--- src/rtl/cpu_sequencer.sv ---
// rtl/cpu_sequencer.sv - eight-phase fetch/decode/execute control sequencer
module cpu_sequencer #(
    parameter int PHASES = 8,
    parameter int CNT_W  = 8
) (
    input  logic             clock,
    input  logic             reset,
    input  logic             En_cpu_in,
    input  logic [2:0]       Opcode,
    input  logic             SKZ_cmp,
    output logic [2:0]       phase,
    output logic             sel,
    output logic             rd,
    output logic             ld_ir,
    output logic             inc_pc,
    output logic             Load_in,
    output logic             ld_ac,
    output logic             wr,
    output logic             data_e,
    output logic             halt,
    output logic [CNT_W-1:0] instr_count
);

    typedef enum logic [2:0] {
        INST_ADDR  = 3'd0,
        INST_FETCH = 3'd1,
        INST_LOAD  = 3'd2,
        IDLE       = 3'd3,
        OP_ADDR    = 3'd4,
        OP_FETCH   = 3'd5,
        ALU_OP     = 3'd6,
        STORE      = 3'd7
    } phase_e;

    localparam logic [2:0] OP_HLT = 3'b000;
    localparam logic [2:0] OP_SKZ = 3'b001;
    localparam logic [2:0] OP_ADD = 3'b010;
    localparam logic [2:0] OP_AND = 3'b011;
    localparam logic [2:0] OP_XOR = 3'b100;
    localparam logic [2:0] OP_LDA = 3'b101;
    localparam logic [2:0] OP_STO = 3'b110;
    localparam logic [2:0] OP_JMP = 3'b111;

    localparam phase_e LAST_PHASE = phase_e'(3'(PHASES - 1));

    phase_e           phase_q, phase_d;
    logic             halted_q, halted_d;
    logic [CNT_W-1:0] cnt_q, cnt_d;

    logic active;
    logic aluop;
    logic is_hlt;

    // Strobes are suppressed while reset is held, so enable gating includes it.
    assign active = reset && En_cpu_in && !halted_q;
    assign aluop  = (Opcode == OP_ADD) || (Opcode == OP_AND) ||
                    (Opcode == OP_XOR) || (Opcode == OP_LDA);
    assign is_hlt = (Opcode == OP_HLT);

    always_ff @(posedge clock or negedge reset) begin
        if (!reset) begin
            phase_q  <= INST_ADDR;
            halted_q <= 1'b0;
            cnt_q    <= '0;
        end else begin
            phase_q  <= phase_d;
            halted_q <= halted_d;
            cnt_q    <= cnt_d;
        end
    end

    always_comb begin
        phase_d  = phase_q;
        halted_d = halted_q;
        cnt_d    = cnt_q;
        if (En_cpu_in && !halted_q) begin
            if (phase_q == OP_ADDR && is_hlt) begin
                halted_d = 1'b1;
            end else begin
                phase_d = phase_e'(phase_q + 3'd1);
                if (phase_q == LAST_PHASE) begin
                    cnt_d = cnt_q + 1'b1;
                end
            end
        end
    end

    always_comb begin
        sel     = 1'b0;
        rd      = 1'b0;
        ld_ir   = 1'b0;
        inc_pc  = 1'b0;
        Load_in = 1'b0;
        ld_ac   = 1'b0;
        wr      = 1'b0;
        data_e  = 1'b0;
        halt    = halted_q;
        if (active) begin
            unique case (phase_q)
                INST_ADDR: begin
                    sel = 1'b1;
                end
                INST_FETCH: begin
                    sel = 1'b1;
                    rd  = 1'b1;
                end
                INST_LOAD, IDLE: begin
                    sel   = 1'b1;
                    rd    = 1'b1;
                    ld_ir = 1'b1;
                end
                OP_ADDR: begin
                    inc_pc = 1'b1;
                    halt   = is_hlt;
                end
                OP_FETCH: begin
                    rd = aluop;
                end
                ALU_OP: begin
                    rd      = aluop;
                    inc_pc  = (Opcode == OP_SKZ) && SKZ_cmp;
                    Load_in = (Opcode == OP_JMP);
                    data_e  = (Opcode == OP_STO);
                end
                STORE: begin
                    rd      = aluop;
                    ld_ac   = aluop;
                    Load_in = (Opcode == OP_JMP);
                    wr      = (Opcode == OP_STO);
                    data_e  = (Opcode == OP_STO);
                end
                default: begin
                    sel = 1'b0;
                end
            endcase
        end
    end

    assign phase       = phase_q;
    assign instr_count = cnt_q;

endmodule

--- config.mk ---
export PLATFORM = ihp-sg13g2
export DESIGN_NAME = cpu_sequencer
export DESIGN_NICKNAME = d
export VERILOG_FILES = /design/src/rtl/cpu_sequencer.sv
export SDC_FILE = /design/constraint.sdc
export NUM_CORES = 1
export LEC_CHECK = 0
export ABC_AREA = 1
export BUFFER_PORTS_ARGS = -buffer_cell sg13g2_buf_2
export CAP_MARGIN = 20
export CORE_AREA = 20 20 83 86
export DETAILED_ROUTE_END_ITERATION = 10
export DIE_AREA = 0 0 103 106
export PLACE_DENSITY_LB_ADDON = 0.12
export SYNTH_ARGS = -nofsm -noshare
export SYNTH_HDL_FRONTEND = slang
export SYNTH_SLANG_ARGS = --single-unit
--- constraint.sdc ---
create_clock -name clock -period 1.5 [get_ports clock]
set_input_delay 0.15 -clock clock [delete_from_list [all_inputs] [get_ports clock]]
set_output_delay 0.15 -clock clock [all_outputs]
set_load 0.01 [all_outputs]
==> results of run 1 <==
-- logic make-up after synthesis --
logic type	after synthesis	synth area share
DFF	12	0.489
and+or+nand+nor	37	0.282
AOI/OAI and AO/OA	16	0.125
xor gates and xnor gates	2	0.0241
buffers and inverters	13	0.0799
-- registers in the layout, summed over array words and instances, names as in the netlist --
signal / cells
halted_q: 1
instr_count: 8
phase: 3
-- path summary, 6_finish.rpt --
check                                          start                    endpoint  slack [ns]  cells after the start
min in group clock                         En_cpu_in        halted_q$_DFFE_PN0P_        0.17                      3
worst min register to register  phase[0]$_DFFE_PN0P_        phase[0]$_DFFE_PN0P_        0.31                      2
worst max register to register  phase[2]$_DFFE_PN0P_  instr_count[4]$_DFFE_PN0P_        0.44                      5
worst max-delay path            phase[2]$_DFFE_PN0P_                        halt        0.29                      5
worst min-delay path                           reset        phase[2]$_DFFE_PN0P_        0.17                      1
max in group asynchronous                      reset        phase[1]$_DFFE_PN0P_        0.88                      3
-- per-stage QoR --
| stage | power, uW | instances |
|---|---|---|
| 2_1_floorplan | 436 | 80 |
| 3_3_place_gp | 451 | 109 |
| 3_5_place_dp | 451 | 109 |
| 4_1_cts | 548 | 112 |
| 5_1_grt | 560 | 112 |
| 6_report | 544 | 112 |
-- power by group through the flow --
stage	clock network (uW)	registers [uW]	logic, uW
floorplan	0	431	5.02
global placement	0	430	21.6
detailed placement	0	430	21.4
CTS	105	421	21.5
global route	116	421	23.9
finish	102	422	21.1
-- metal layers --
layer | vias up | GRT usage | part of all wire
Metal4 | 0 | 0 | 0.0012
Metal1 | 345 | - | -
Metal5 | - | 0 | 0
Metal2 | 272 | 0.0860 | 0.52
Metal3 | 2 | 0.0586 | 0.48
-- Yosys cell counts --
master    instances  area, um^2
nor4_2            1        21.8
buf_8             1        23.6
nand3_1           9        81.6
nor3_1            3        27.2
nand2_1           7        50.8
inv_4             1        10.9
and2_1            1        9.07
nand4_1           1        10.9
nor2b_1           2        18.1
nor4_1            2        21.8
xor2_1            1        14.5
o21ai_1           3        27.2
nor2_1            7        50.8
a221oi_1          1        14.5
nor2_2            2        21.8
xnor2_1           1        14.5
inv_1            10        54.4
nand2b_1          1        9.07
a21oi_1          12         109
dfrbpq_1         12         588
inv_2             1        7.26
nor3_2            1        16.3
-- critical path: stages (launching register included) --
cell      delay [ns]
dfrbpq_1        0.26
inv_1           0.14
nor3_1          0.10
nand3_1         0.15
o21ai_1         0.12
buf_2           0.11
-- layout make-up --
cell class	instances	area share
Sequential cell	12	0.400
Clock buffer	3	0.0185
Multi-Input combinational cell	55	0.353
Inverter	12	0.0493
Timing Repair Buffer	30	0.180
==> metrics.md, run 1 <==
| Metric | Value |
|---|---|
| Outcome | `finished, final reports clean` |
| Pre-CTS WS | `~0.47 ns` |
| DR vias/cell | `5.53` |
| P_leak | `0.147 uW` |
| Routed wl Metal3 | `1.24 mm` |
| Post-synthesis sequential area ratio | `0.489` |
| Clock transition at path regs | `0.07 ns` |
| Layout overhead on the synthesized area | `22.3%` |
| Fraction of power consumed by sequential logic | `0.775` |
| Worst setup margin | `approximately 0.3 ns` |
| Root buffer cell | `buf_2` |
| Port bufs | `26` |
| Maxcap violations | `0` |
| Net Sw Power | `around 75 uW` |
| Syn_nets | `between 80 and 90` |
| First-pass GRT wire length | `4.15 mm` |
| Final instance area | `1470 um^2` |
| Via Count | `~620` |
| Max Fclk | `between 800 and 900 MHz` |
| Clock power share | `0.187` |
| Antenna cell count | `0` |
| Util after Layout | `0.390` |
| WP data arrival | `about 1.1 ns` |
| Commonest non-fill, non-tap cell in the layout | `buf_2` |
| CTS sink count | `12` |
| Hold/Removal Path Class | `in -> async` |
| Die height | `around 110 um` |
| Clock Path Buffers | `2` |
| Multi-input combinational cell area | `519 um^2` |
| Fin. Hold Viols | `0` |
| Tightest Pin Transition | `just under 0.2 ns` |
| Routability cong. | `0.518` |
| Pint | `about 470 uW` |
| Core Area | `approximately 3800 um^2` |
| Setup Fix Bufs, Post-CTS | `0` |
| Comb power frac | `0.039` |
| Layout cell share with drive strength beyond 1 | `0.313` |
| Critical path endpoint category | `primary output` |
| Max-fanout violation count | `0` |
| Slew margin rel. | `0.923` |
| Row Count | `16` |
| Synth unique cells | `22` |
| Worst-Skew Late Latency | `0.16 ns` |
| Total GRT Usage | `0.0352` |
| Post-Syn Area | `around 1200 um^2` |
| Drc violations | `0` |
| Vias in the first global route | `647` |
| Final ANT Viol Nets | `0` |
| Worst-path fanout max | `8` |
| Post-Route Setup TNS | `0 ns` |
| WL Metal2 | `around 1.4 mm` |
| Die area | `approximately 11000 um^2` |
| Die Wd | `between 100 and 150 um` |
| Routed Metal4 length | `around 3 um` |
| Commonest cells after routing, fill and taps aside | `29 x buf_2, 12 x a21oi_1, 12 x dfrbpq_1, 10 x inv_1, 9 x nand3_1` |
| Hold buffers post-CTS | `0` |
| Slew Limit Fails | `0` |
| Initial drt markers | `36` |
| Critical Path RT | `between 1 and 1.5 ns` |
| Final WL | `2.59 mm` |
| Synthesized flop and latch total | `12` |
| H-tree Lvls | `1` |
| # Taps | `0` |
| Kind of critical path | `reg -> out` |
| Syn Inst Count | `80` |
| PD cells | `around 370 nW/um^2` |
| IO Pins | `27` |
| Crit share post-route | `0.805` |
| Sw Share | `0.138` |
| Post-DP Area | `~1400 um^2` |
| Ys Warns | `1` |
| Largest net degree at the start of global routing | `9` |
| Fin crit period | `1.21 ns` |
| CTS tree | `done` |
| Average routed wire per standard cell | `between 20 and 25 um` |
| Drt pass-1 iters | `3` |
| Hold WS | `0.168 ns` |
| Register Area | `588 um^2` |
| # fillers | `approximately 260` |
| Final setup fails | `0` |
| CTS Buf Count | `3` |
| Grt ovf | `0` |
| Starting Density | `0.319` |
| Post-CTS sizing | `0` |
| Peak supply drop | `2610 uV` |
| Antenna violations before repair | `0` |
| RSZ-0062 raised after global routing | `no` |
| Critical Path Start Type | `flop` |
| Clock skew | `0.00212 ns` |
| Number of nets in the layout | `121` |
| Syn_area_per_cell | `about 15 um^2` |
| HPWL Detailed | `about 2.2 mm` |
(Power assumes the default switching activity.)
==> run 2, diff against run 1 <==
==> constraint.sdc (replaced) <==
create_clock -name clock -period 1.2 [get_ports clock]
set_input_delay 0.12 -clock clock [delete_from_list [all_inputs] [get_ports clock]]
set_output_delay 0.12 -clock clock [all_outputs]
set_load 0.01 [all_outputs]
==> run 2 against run 1 <==
Sequential share of layout area is 0.96 points lower. Cell count is 2.7% higher. Power is 25% higher. Critical path type unchanged. Highest routed layer unchanged. Register-to-register slack worse by 0.20 ns. Final area is 3.1% higher. Clock power is 25% higher. Wire length is 3.0% lower. Worst hold slack worse by 0.026 ns. Global-route usage is 0.18 points lower. Setup slack worse by 0.18 ns.
==> metrics.md, run 2 (synthesis gave the netlist of run 1 again) <==
| Metric | Value |
|---|---|
| Outcome | `finished, final reports clean (unchanged)` |
| Drc violations | `0 (unchanged)` |
| WP data arrival | `0.97 ns (was 1.06 ns)` |
| Hold/Removal Path Class | `in -> reg (was in -> async)` |
| Worst path slowest cell | `dfrbpq_1 (unchanged)` |
| Critical path endpoint category | `primary output (unchanged)` |
| Net Sw Power | `94.7 uW (was 75.0 uW)` |
| Root buffer cell | `buf_2 (unchanged)` |
| CTS sink count | `12 (unchanged)` |
| Hold WS | `0.143 ns (was 0.168 ns)` |
| Sw Share | `0.139 (was 0.138)` |
| HPWL Detailed | `2.11 mm (was 2.16 mm)` |
| Row Count | `16 (unchanged)` |
| Commonest non-fill, non-tap cell in the layout | `buf_2 (unchanged)` |
| PD cells | `450 nW/um^2 (was 370 nW/um^2)` |
| Peak supply drop | `3720 uV (was 2610 uV)` |
| Worst-path fanout max | `5 (was 8)` |
| First-pass GRT wire length | `3.97 mm (was 4.15 mm)` |
| Metal4 usage | `0 (unchanged)` |
| Layout overhead on the synthesized area | `26.1% (was 22.3%)` |
| Kind of critical path | `reg -> out (unchanged)` |
| P_leak | `0.143 uW (was 0.147 uW)` |
| CTS Buf Count | `3 (unchanged)` |
| Slew margin rel. | `0.925 (was 0.923)` |
| Die area | `10900 um^2 (unchanged)` |
| Vias in the first global route | `653 (was 647)` |
| Initial drt markers | `19 (was 36)` |
| Antenna violations before repair | `0 (unchanged)` |
| Buffers plus inverters on the worst setup path | `1 (was 2)` |
| Fin. Hold Viols | `0 (unchanged)` |
| Crit share post-route | `0.904` |
| Commonest cells after routing, fill and taps aside | `30 x buf_2, 12 x a21oi_1, 10 x dfrbpq_1, 9 x inv_1, 9 x nand3_1 (was 29 x buf_2, 12 x a21oi_1, 12 x dfrbpq_1, 10 x inv_1, 9 x nand3_1)` |
| Port bufs | `26 (unchanged)` |
| # Taps | `0 (unchanged)` |
| CTS tree | `done (unchanged)` |
| Worst-Skew Late Latency | `0.17 ns (was 0.16 ns)` |
| Die height | `106 um (unchanged)` |
| Comb power frac | `0.040 (was 0.039)` |
| GR peak layer | `Metal2 (unchanged)` |
| Final setup fails | `0 (unchanged)` |
| Layout cell share with drive strength beyond 1 | `0.348 (was 0.313)` |
| Metal3 usage | `0.0573 (was 0.0586)` |
| Via Count | `611 (was 619)` |
| Critical Path RT | `1.08 ns (was 1.35 ns)` |
| Max reg flops | `8 (unchanged)` |
| Core Area | `3770 um^2 (unchanged)` |
| DR vias/cell | `5.31 (was 5.53)` |
| Die Wd | `103 um (unchanged)` |
| Tightest Pin Transition | `0.189 ns (was 0.193 ns)` |
| Clock power share | `0.187 (about the same)` |
| Total GRT Usage | `0.0333 (was 0.0352)` |
| IO Pins | `27 (unchanged)` |
| Clock Path Buffers | `2 (unchanged)` |
| H-tree Lvls | `1 (unchanged)` |
| Max incr delay on CP | `0.20 ns (was 0.26 ns)` |
| Critical path's top delay family | `simple AND/OR/NAND/NOR gates (was flip-flops)` |
| Largest net degree at the start of global routing | `9 (unchanged)` |
| Final WL | `2.51 mm (was 2.59 mm)` |
| Slew Limit Fails | `0 (unchanged)` |
| Post-Route Setup TNS | `0 ns (unchanged)` |
| Number of nets in the layout | `124 (was 121)` |
| Final ANT Viol Nets | `0 (unchanged)` |
| Antenna cell count | `0 (unchanged)` |
| Maxcap violations | `0 (unchanged)` |
| Max Fclk | `922 MHz` |
| CP Cell Sequence | `nor2_2 > nand3_1 > nor4_2 > and2_1 > buf_2 (was inv_1 > nor3_1 > nand3_1 > o21ai_1 > buf_2)` |
| Metal2 Use GR | `0.0791 (was 0.0860)` |
| Clock skew | `0.00507 ns (was 0.00212 ns)` |
| Grt ovf | `0 (unchanged)` |
| Drt pass-1 iters | `4 (was 3)` |
| Max-fanout violation count | `0 (unchanged)` |
| Average routed wire per standard cell | `21.9 um (was 23.2 um)` |
| Starting Density | `0.319 (unchanged)` |
| Fin crit period | `1.09 ns` |
| Critical Path Start Type | `flop (unchanged)` |
| Routability cong. | `0.519 (was 0.518)` |
| Pint | `588 uW (was 469 uW)` |
| Fraction of power consumed by sequential logic | `0.773 (was 0.775)` |
| Clock transition at path regs | `0.06 ns (was 0.07 ns)` |
## run 2: cell count changes in the layout (fill, tap and decap cells not counted), sizes merged
cell  before  now
buf       33   36
## run 2: worst reg2reg max path, stage delays in order (launching register included)
cell and delay [ns]:
dfrbpq_1 0.26, inv_1 0.13, nor3_2 0.19, buf_8 0.13, nand3_1 0.07, nand2_1 0.05, nand2_1 0.04
## run 2: per-stage QoR
step           cells  setup WS (ns)   util  instance area (um^2)  total power (uW)
4_1_cts          111         0.0179  0.392                  1480               687
2_1_floorplan     80          0.342      -                  1200               545
3_5_place_dp     108          0.226  0.385                  1450               563
3_3_place_gp     108          0.215  0.385                  1450               563
5_1_grt          115       -0.00630  0.402                  1520               703
6_report         115          0.115  0.402                  1520               683
## run 2: power by group through the flow
stage | clock [uW] | sequential (uW) | combinational, uW
floorplan | 0 | 539 | 6.27
global placement | 0 | 538 | 25.6
detailed placement | 0 | 538 | 25.2
CTS | 134 | 527 | 25.3
global route | 147 | 526 | 30.2
finish | 128 | 528 | 27.1
## run 2: area by class of cell
type                       instances  area (um^2)
multi-input combinational         55          519
inverter                          12         74.4
sequential                        12          591
timing repair buffer              33          305
clock buffer                       3         27.2
fill                             264         2260
## run 2: path summary, 6_finish.rpt
check	cells after the start	slack, ns	start	to
min in group asynchronous	1	0.20	reset	instr_count[3]$_DFFE_PN0P_
worst max-delay path	5	0.11	halted_q$_DFFE_PN0P_	wr
worst min-delay path	3	0.14	En_cpu_in	halted_q$_DFFE_PN0P_
worst max register to register	6	0.24	phase[1]$_DFFE_PN0P_	instr_count[7]$_DFFE_PN0P_
max in group asynchronous	2	0.74	reset	halted_q$_DFFE_PN0P_
worst min register to register	2	0.31	instr_count[4]$_DFFE_PN0P_	instr_count[4]$_DFFE_PN0P_
## run 2: repair_timing
action                                  in CTS  in global routing
resized for setup                            0                  4
hold buffers                                 0                  0
setup buffers                                0                  4
endpoints found under the setup margin       0                  1
## run 2: per-layer routing
metal | vias to the layer above | wire length, um
Metal2 | 257 | 1330
Metal3 | 4 | 1170
Metal1 | 350 | -
Metal4 | 0 | 14
Metal5 | - | 0
==> run 3, diff against run 2 <==
--- a/config.mk
+++ b/config.mk
@@ -7,11 +7,12 @@
 export LEC_CHECK = 0
 export ABC_AREA = 1
 export BUFFER_PORTS_ARGS = -buffer_cell sg13g2_buf_2
-export CAP_MARGIN = 20
 export CORE_AREA = 20 20 83 86
 export DETAILED_ROUTE_END_ITERATION = 10
 export DIE_AREA = 0 0 103 106
+export GPL_TIMING_DRIVEN = 0
 export PLACE_DENSITY_LB_ADDON = 0.12
+export REMOVE_ABC_BUFFERS = 1
 export SYNTH_ARGS = -nofsm -noshare
 export SYNTH_HDL_FRONTEND = slang
 export SYNTH_SLANG_ARGS = --single-unit
==> run 3 against run 2 <==
Combinational power grew 4%. Utilization grew 0.72 points. Critical path type unchanged. Maximum frequency down 0.83%.
==> metrics.md, run 3 (synthesis gave the netlist of run 1 again) <==
| Metric | Value |
|---|---|
| Outcome | `finished, final reports clean (unchanged)` |
| DR vias/cell | `5.50 (was 5.31)` |
| Grt ovf | `0 (unchanged)` |
| # Taps | `0 (unchanged)` |
| Util after Layout | `0.409 (was 0.402)` |
| Tightest Pin Transition | `0.213 ns (was 0.189 ns)` |
| Peak supply drop | `3530 uV (was 3720 uV)` |
| Antenna violations before repair | `0 (unchanged)` |
| H-tree Lvls | `1 (unchanged)` |
| Max Fclk | `914 MHz (was 922 MHz)` |
| Slew margin rel. | `0.915 (was 0.925)` |
| CTS tree | `done (unchanged)` |
| Clock skew | `0.00331 ns (was 0.00507 ns)` |
| Largest net degree at the start of global routing | `9 (unchanged)` |
| Slew Limit Fails | `0 (unchanged)` |
| Fin. Hold Viols | `0 (unchanged)` |
| Port bufs | `26 (unchanged)` |
| Kind of critical path | `reg -> out (unchanged)` |
| HPWL Detailed | `2.14 mm (was 2.11 mm)` |
| Critical path's top delay family | `simple AND/OR/NAND/NOR gates (unchanged)` |
| Drc violations | `0 (unchanged)` |
| Antenna cell count | `0 (unchanged)` |
| Clock Path Buffers | `2 (unchanged)` |
| Max-fanout violation count | `0 (unchanged)` |
| Layout overhead on the synthesized area | `28.4% (was 26.1%)` |
| Critical Path Start Type | `flop (unchanged)` |
| Initial drt markers | `26 (was 19)` |
| Die height | `106 um (unchanged)` |
| Hold buffers post-CTS | `0 (unchanged)` |
| Crit share post-route | `0.912 (was 0.904)` |
| Maxcap violations | `0 (unchanged)` |
| Die area | `10900 um^2 (unchanged)` |
| WP data arrival | `0.97 ns (about the same)` |
| Clock transition at path regs | `0.07 ns (was 0.06 ns)` |
| Starting Density | `0.319 (unchanged)` |
| Critical Path RT | `1.08 ns (about the same)` |
| Routability cong. | `0.483 (was 0.519)` |
| Final WL | `2.67 mm (was 2.51 mm)` |
| Via Count | `654 (was 611)` |
| Die Wd | `103 um (unchanged)` |
| Hold/Removal Path Class | `in -> reg (unchanged)` |
| Final setup fails | `0 (unchanged)` |
| Layout cell share with drive strength beyond 1 | `0.345 (was 0.348)` |
| Commonest non-fill, non-tap cell in the layout | `buf_2 (unchanged)` |
| Max incr delay on CP | `0.21 ns (was 0.20 ns)` |
| Max reg flops | `8 (unchanged)` |
| Root buffer cell | `buf_2 (unchanged)` |
| IO Pins | `27 (unchanged)` |
| Final ANT Viol Nets | `0 (unchanged)` |
| Number of nets in the layout | `128 (was 124)` |
| CTS sink count | `12 (unchanged)` |
| CTS Buf Count | `3 (unchanged)` |
| Critical path endpoint category | `primary output (unchanged)` |
| Average routed wire per standard cell | `22.4 um (was 21.9 um)` |
| P_leak | `0.144 uW (was 0.143 uW)` |
| Worst-Skew Late Latency | `0.17 ns (about the same)` |
| Vias in the first global route | `669 (was 653)` |
| PD cells | `447 nW/um^2 (was 450 nW/um^2)` |
| Post-DP Area | `1440 um^2 (was 1450 um^2)` |
| Commonest cells after routing, fill and taps aside | `30 x buf_2, 12 x a21oi_1, 10 x dfrbpq_1 (was 30 x buf_2, 12 x a21oi_1, 10 x dfrbpq_1, 9 x inv_1, 9 x nand3_1)` |
| Row Count | `16 (unchanged)` |
| RSZ-0062 raised after global routing | `yes` |
| Buffers plus inverters on the worst setup path | `1 (unchanged)` |
| Post-Route Setup TNS | `0 ns (unchanged)` |
| Core Area | `3770 um^2 (unchanged)` |
| Total GRT Usage | `0.0361 (was 0.0333)` |
| Fin crit period | `1.09 ns (about the same)` |
| Worst-path fanout max | `5 (unchanged)` |
| Final instance area | `1540 um^2 (was 1520 um^2)` |
| Worst path slowest cell | `dfrbpq_1 (unchanged)` |
| CP Cell Sequence | `nor2_2 > nand3_1 > nor4_2 > and2_1 > buf_2 (unchanged)` |
| Drt pass-1 iters | `4 (unchanged)` |
| First-pass GRT wire length | `4.20 mm (was 3.97 mm)` |
-- run 3: worst register-to-register path: stages (launching register included) --
cell and delay, ns:
dfrbpq_2 0.21, buf_4 0.11, nand3_1 0.13, nor3_2 0.14, buf_2 0.15, nand3_1 0.09
nand2_1 0.05, nand2_1 0.04
-- run 3: area by class of cell --
cell class                 instances  area [um^2]
inverter                          12         74.4
sequential                        12          591
clock buffer                       3         27.2
fill                             249         2230
timing repair buffer              37          325
multi-input combinational         55          526
-- run 3: per-stage QoR --
stage               total power (uW)  std cells  hold WS, ns  setup slack (ns)
global route                     711        119        0.128           -0.0111
finish                           690        119        0.131             0.106
CTS                              692        112        0.123            0.0325
detailed placement               564        109        0.292           0.00139
floorplan                        545         79        0.217             0.273
global placement                 562        105        0.293            0.0782
-- run 3: final timing paths --
kind / endpoint / slack, ns / from / cells after the start
max: wr / 0.11 / halted_q$_DFFE_PN0P_ / 5
min: halted_q$_DFFE_PN0P_ / 0.13 / En_cpu_in / 3
max reg2reg: instr_count[7]$_DFFE_PN0P_ / 0.17 / phase[0]$_DFFE_PN0P_ / 7
min reg2reg: instr_count[6]$_DFFE_PN0P_ / 0.31 / instr_count[6]$_DFFE_PN0P_ / 1
max in group asynchronous: halted_q$_DFFE_PN0P_ / 0.82 / reset / 2
min in group asynchronous: instr_count[3]$_DFFE_PN0P_ / 0.32 / reset / 2
-- run 3: metal layers --
| layer | track usage | routed length (um) | vias to the layer above |
|---|---|---|---|
| Metal4 | 0 | 44 | 0 |
| Metal2 | 0.100 | 1580 | 283 |
| Metal1 | - | - | 360 |
| Metal5 | 0 | 0 | - |
| Metal3 | 0.0517 | 1050 | 11 |
-- run 3: power breakdown --
part	switching [uW]	internal (uW)	total, uW
Combinational	17.2	11.0	28.2
Sequential	0.806	527	527
Clock	84.0	50.2	134
-- run 3: timing repair --
| action | in CTS | in global routing |
|---|---|---|
| resized for setup | 2 | 5 |
| pin swaps | 0 | 3 |
| setup buffers | 0 | 7 |
| endpoints found under the setup margin | 2 | 7 |
| endpoints found under the hold margin | 0 | 0 |
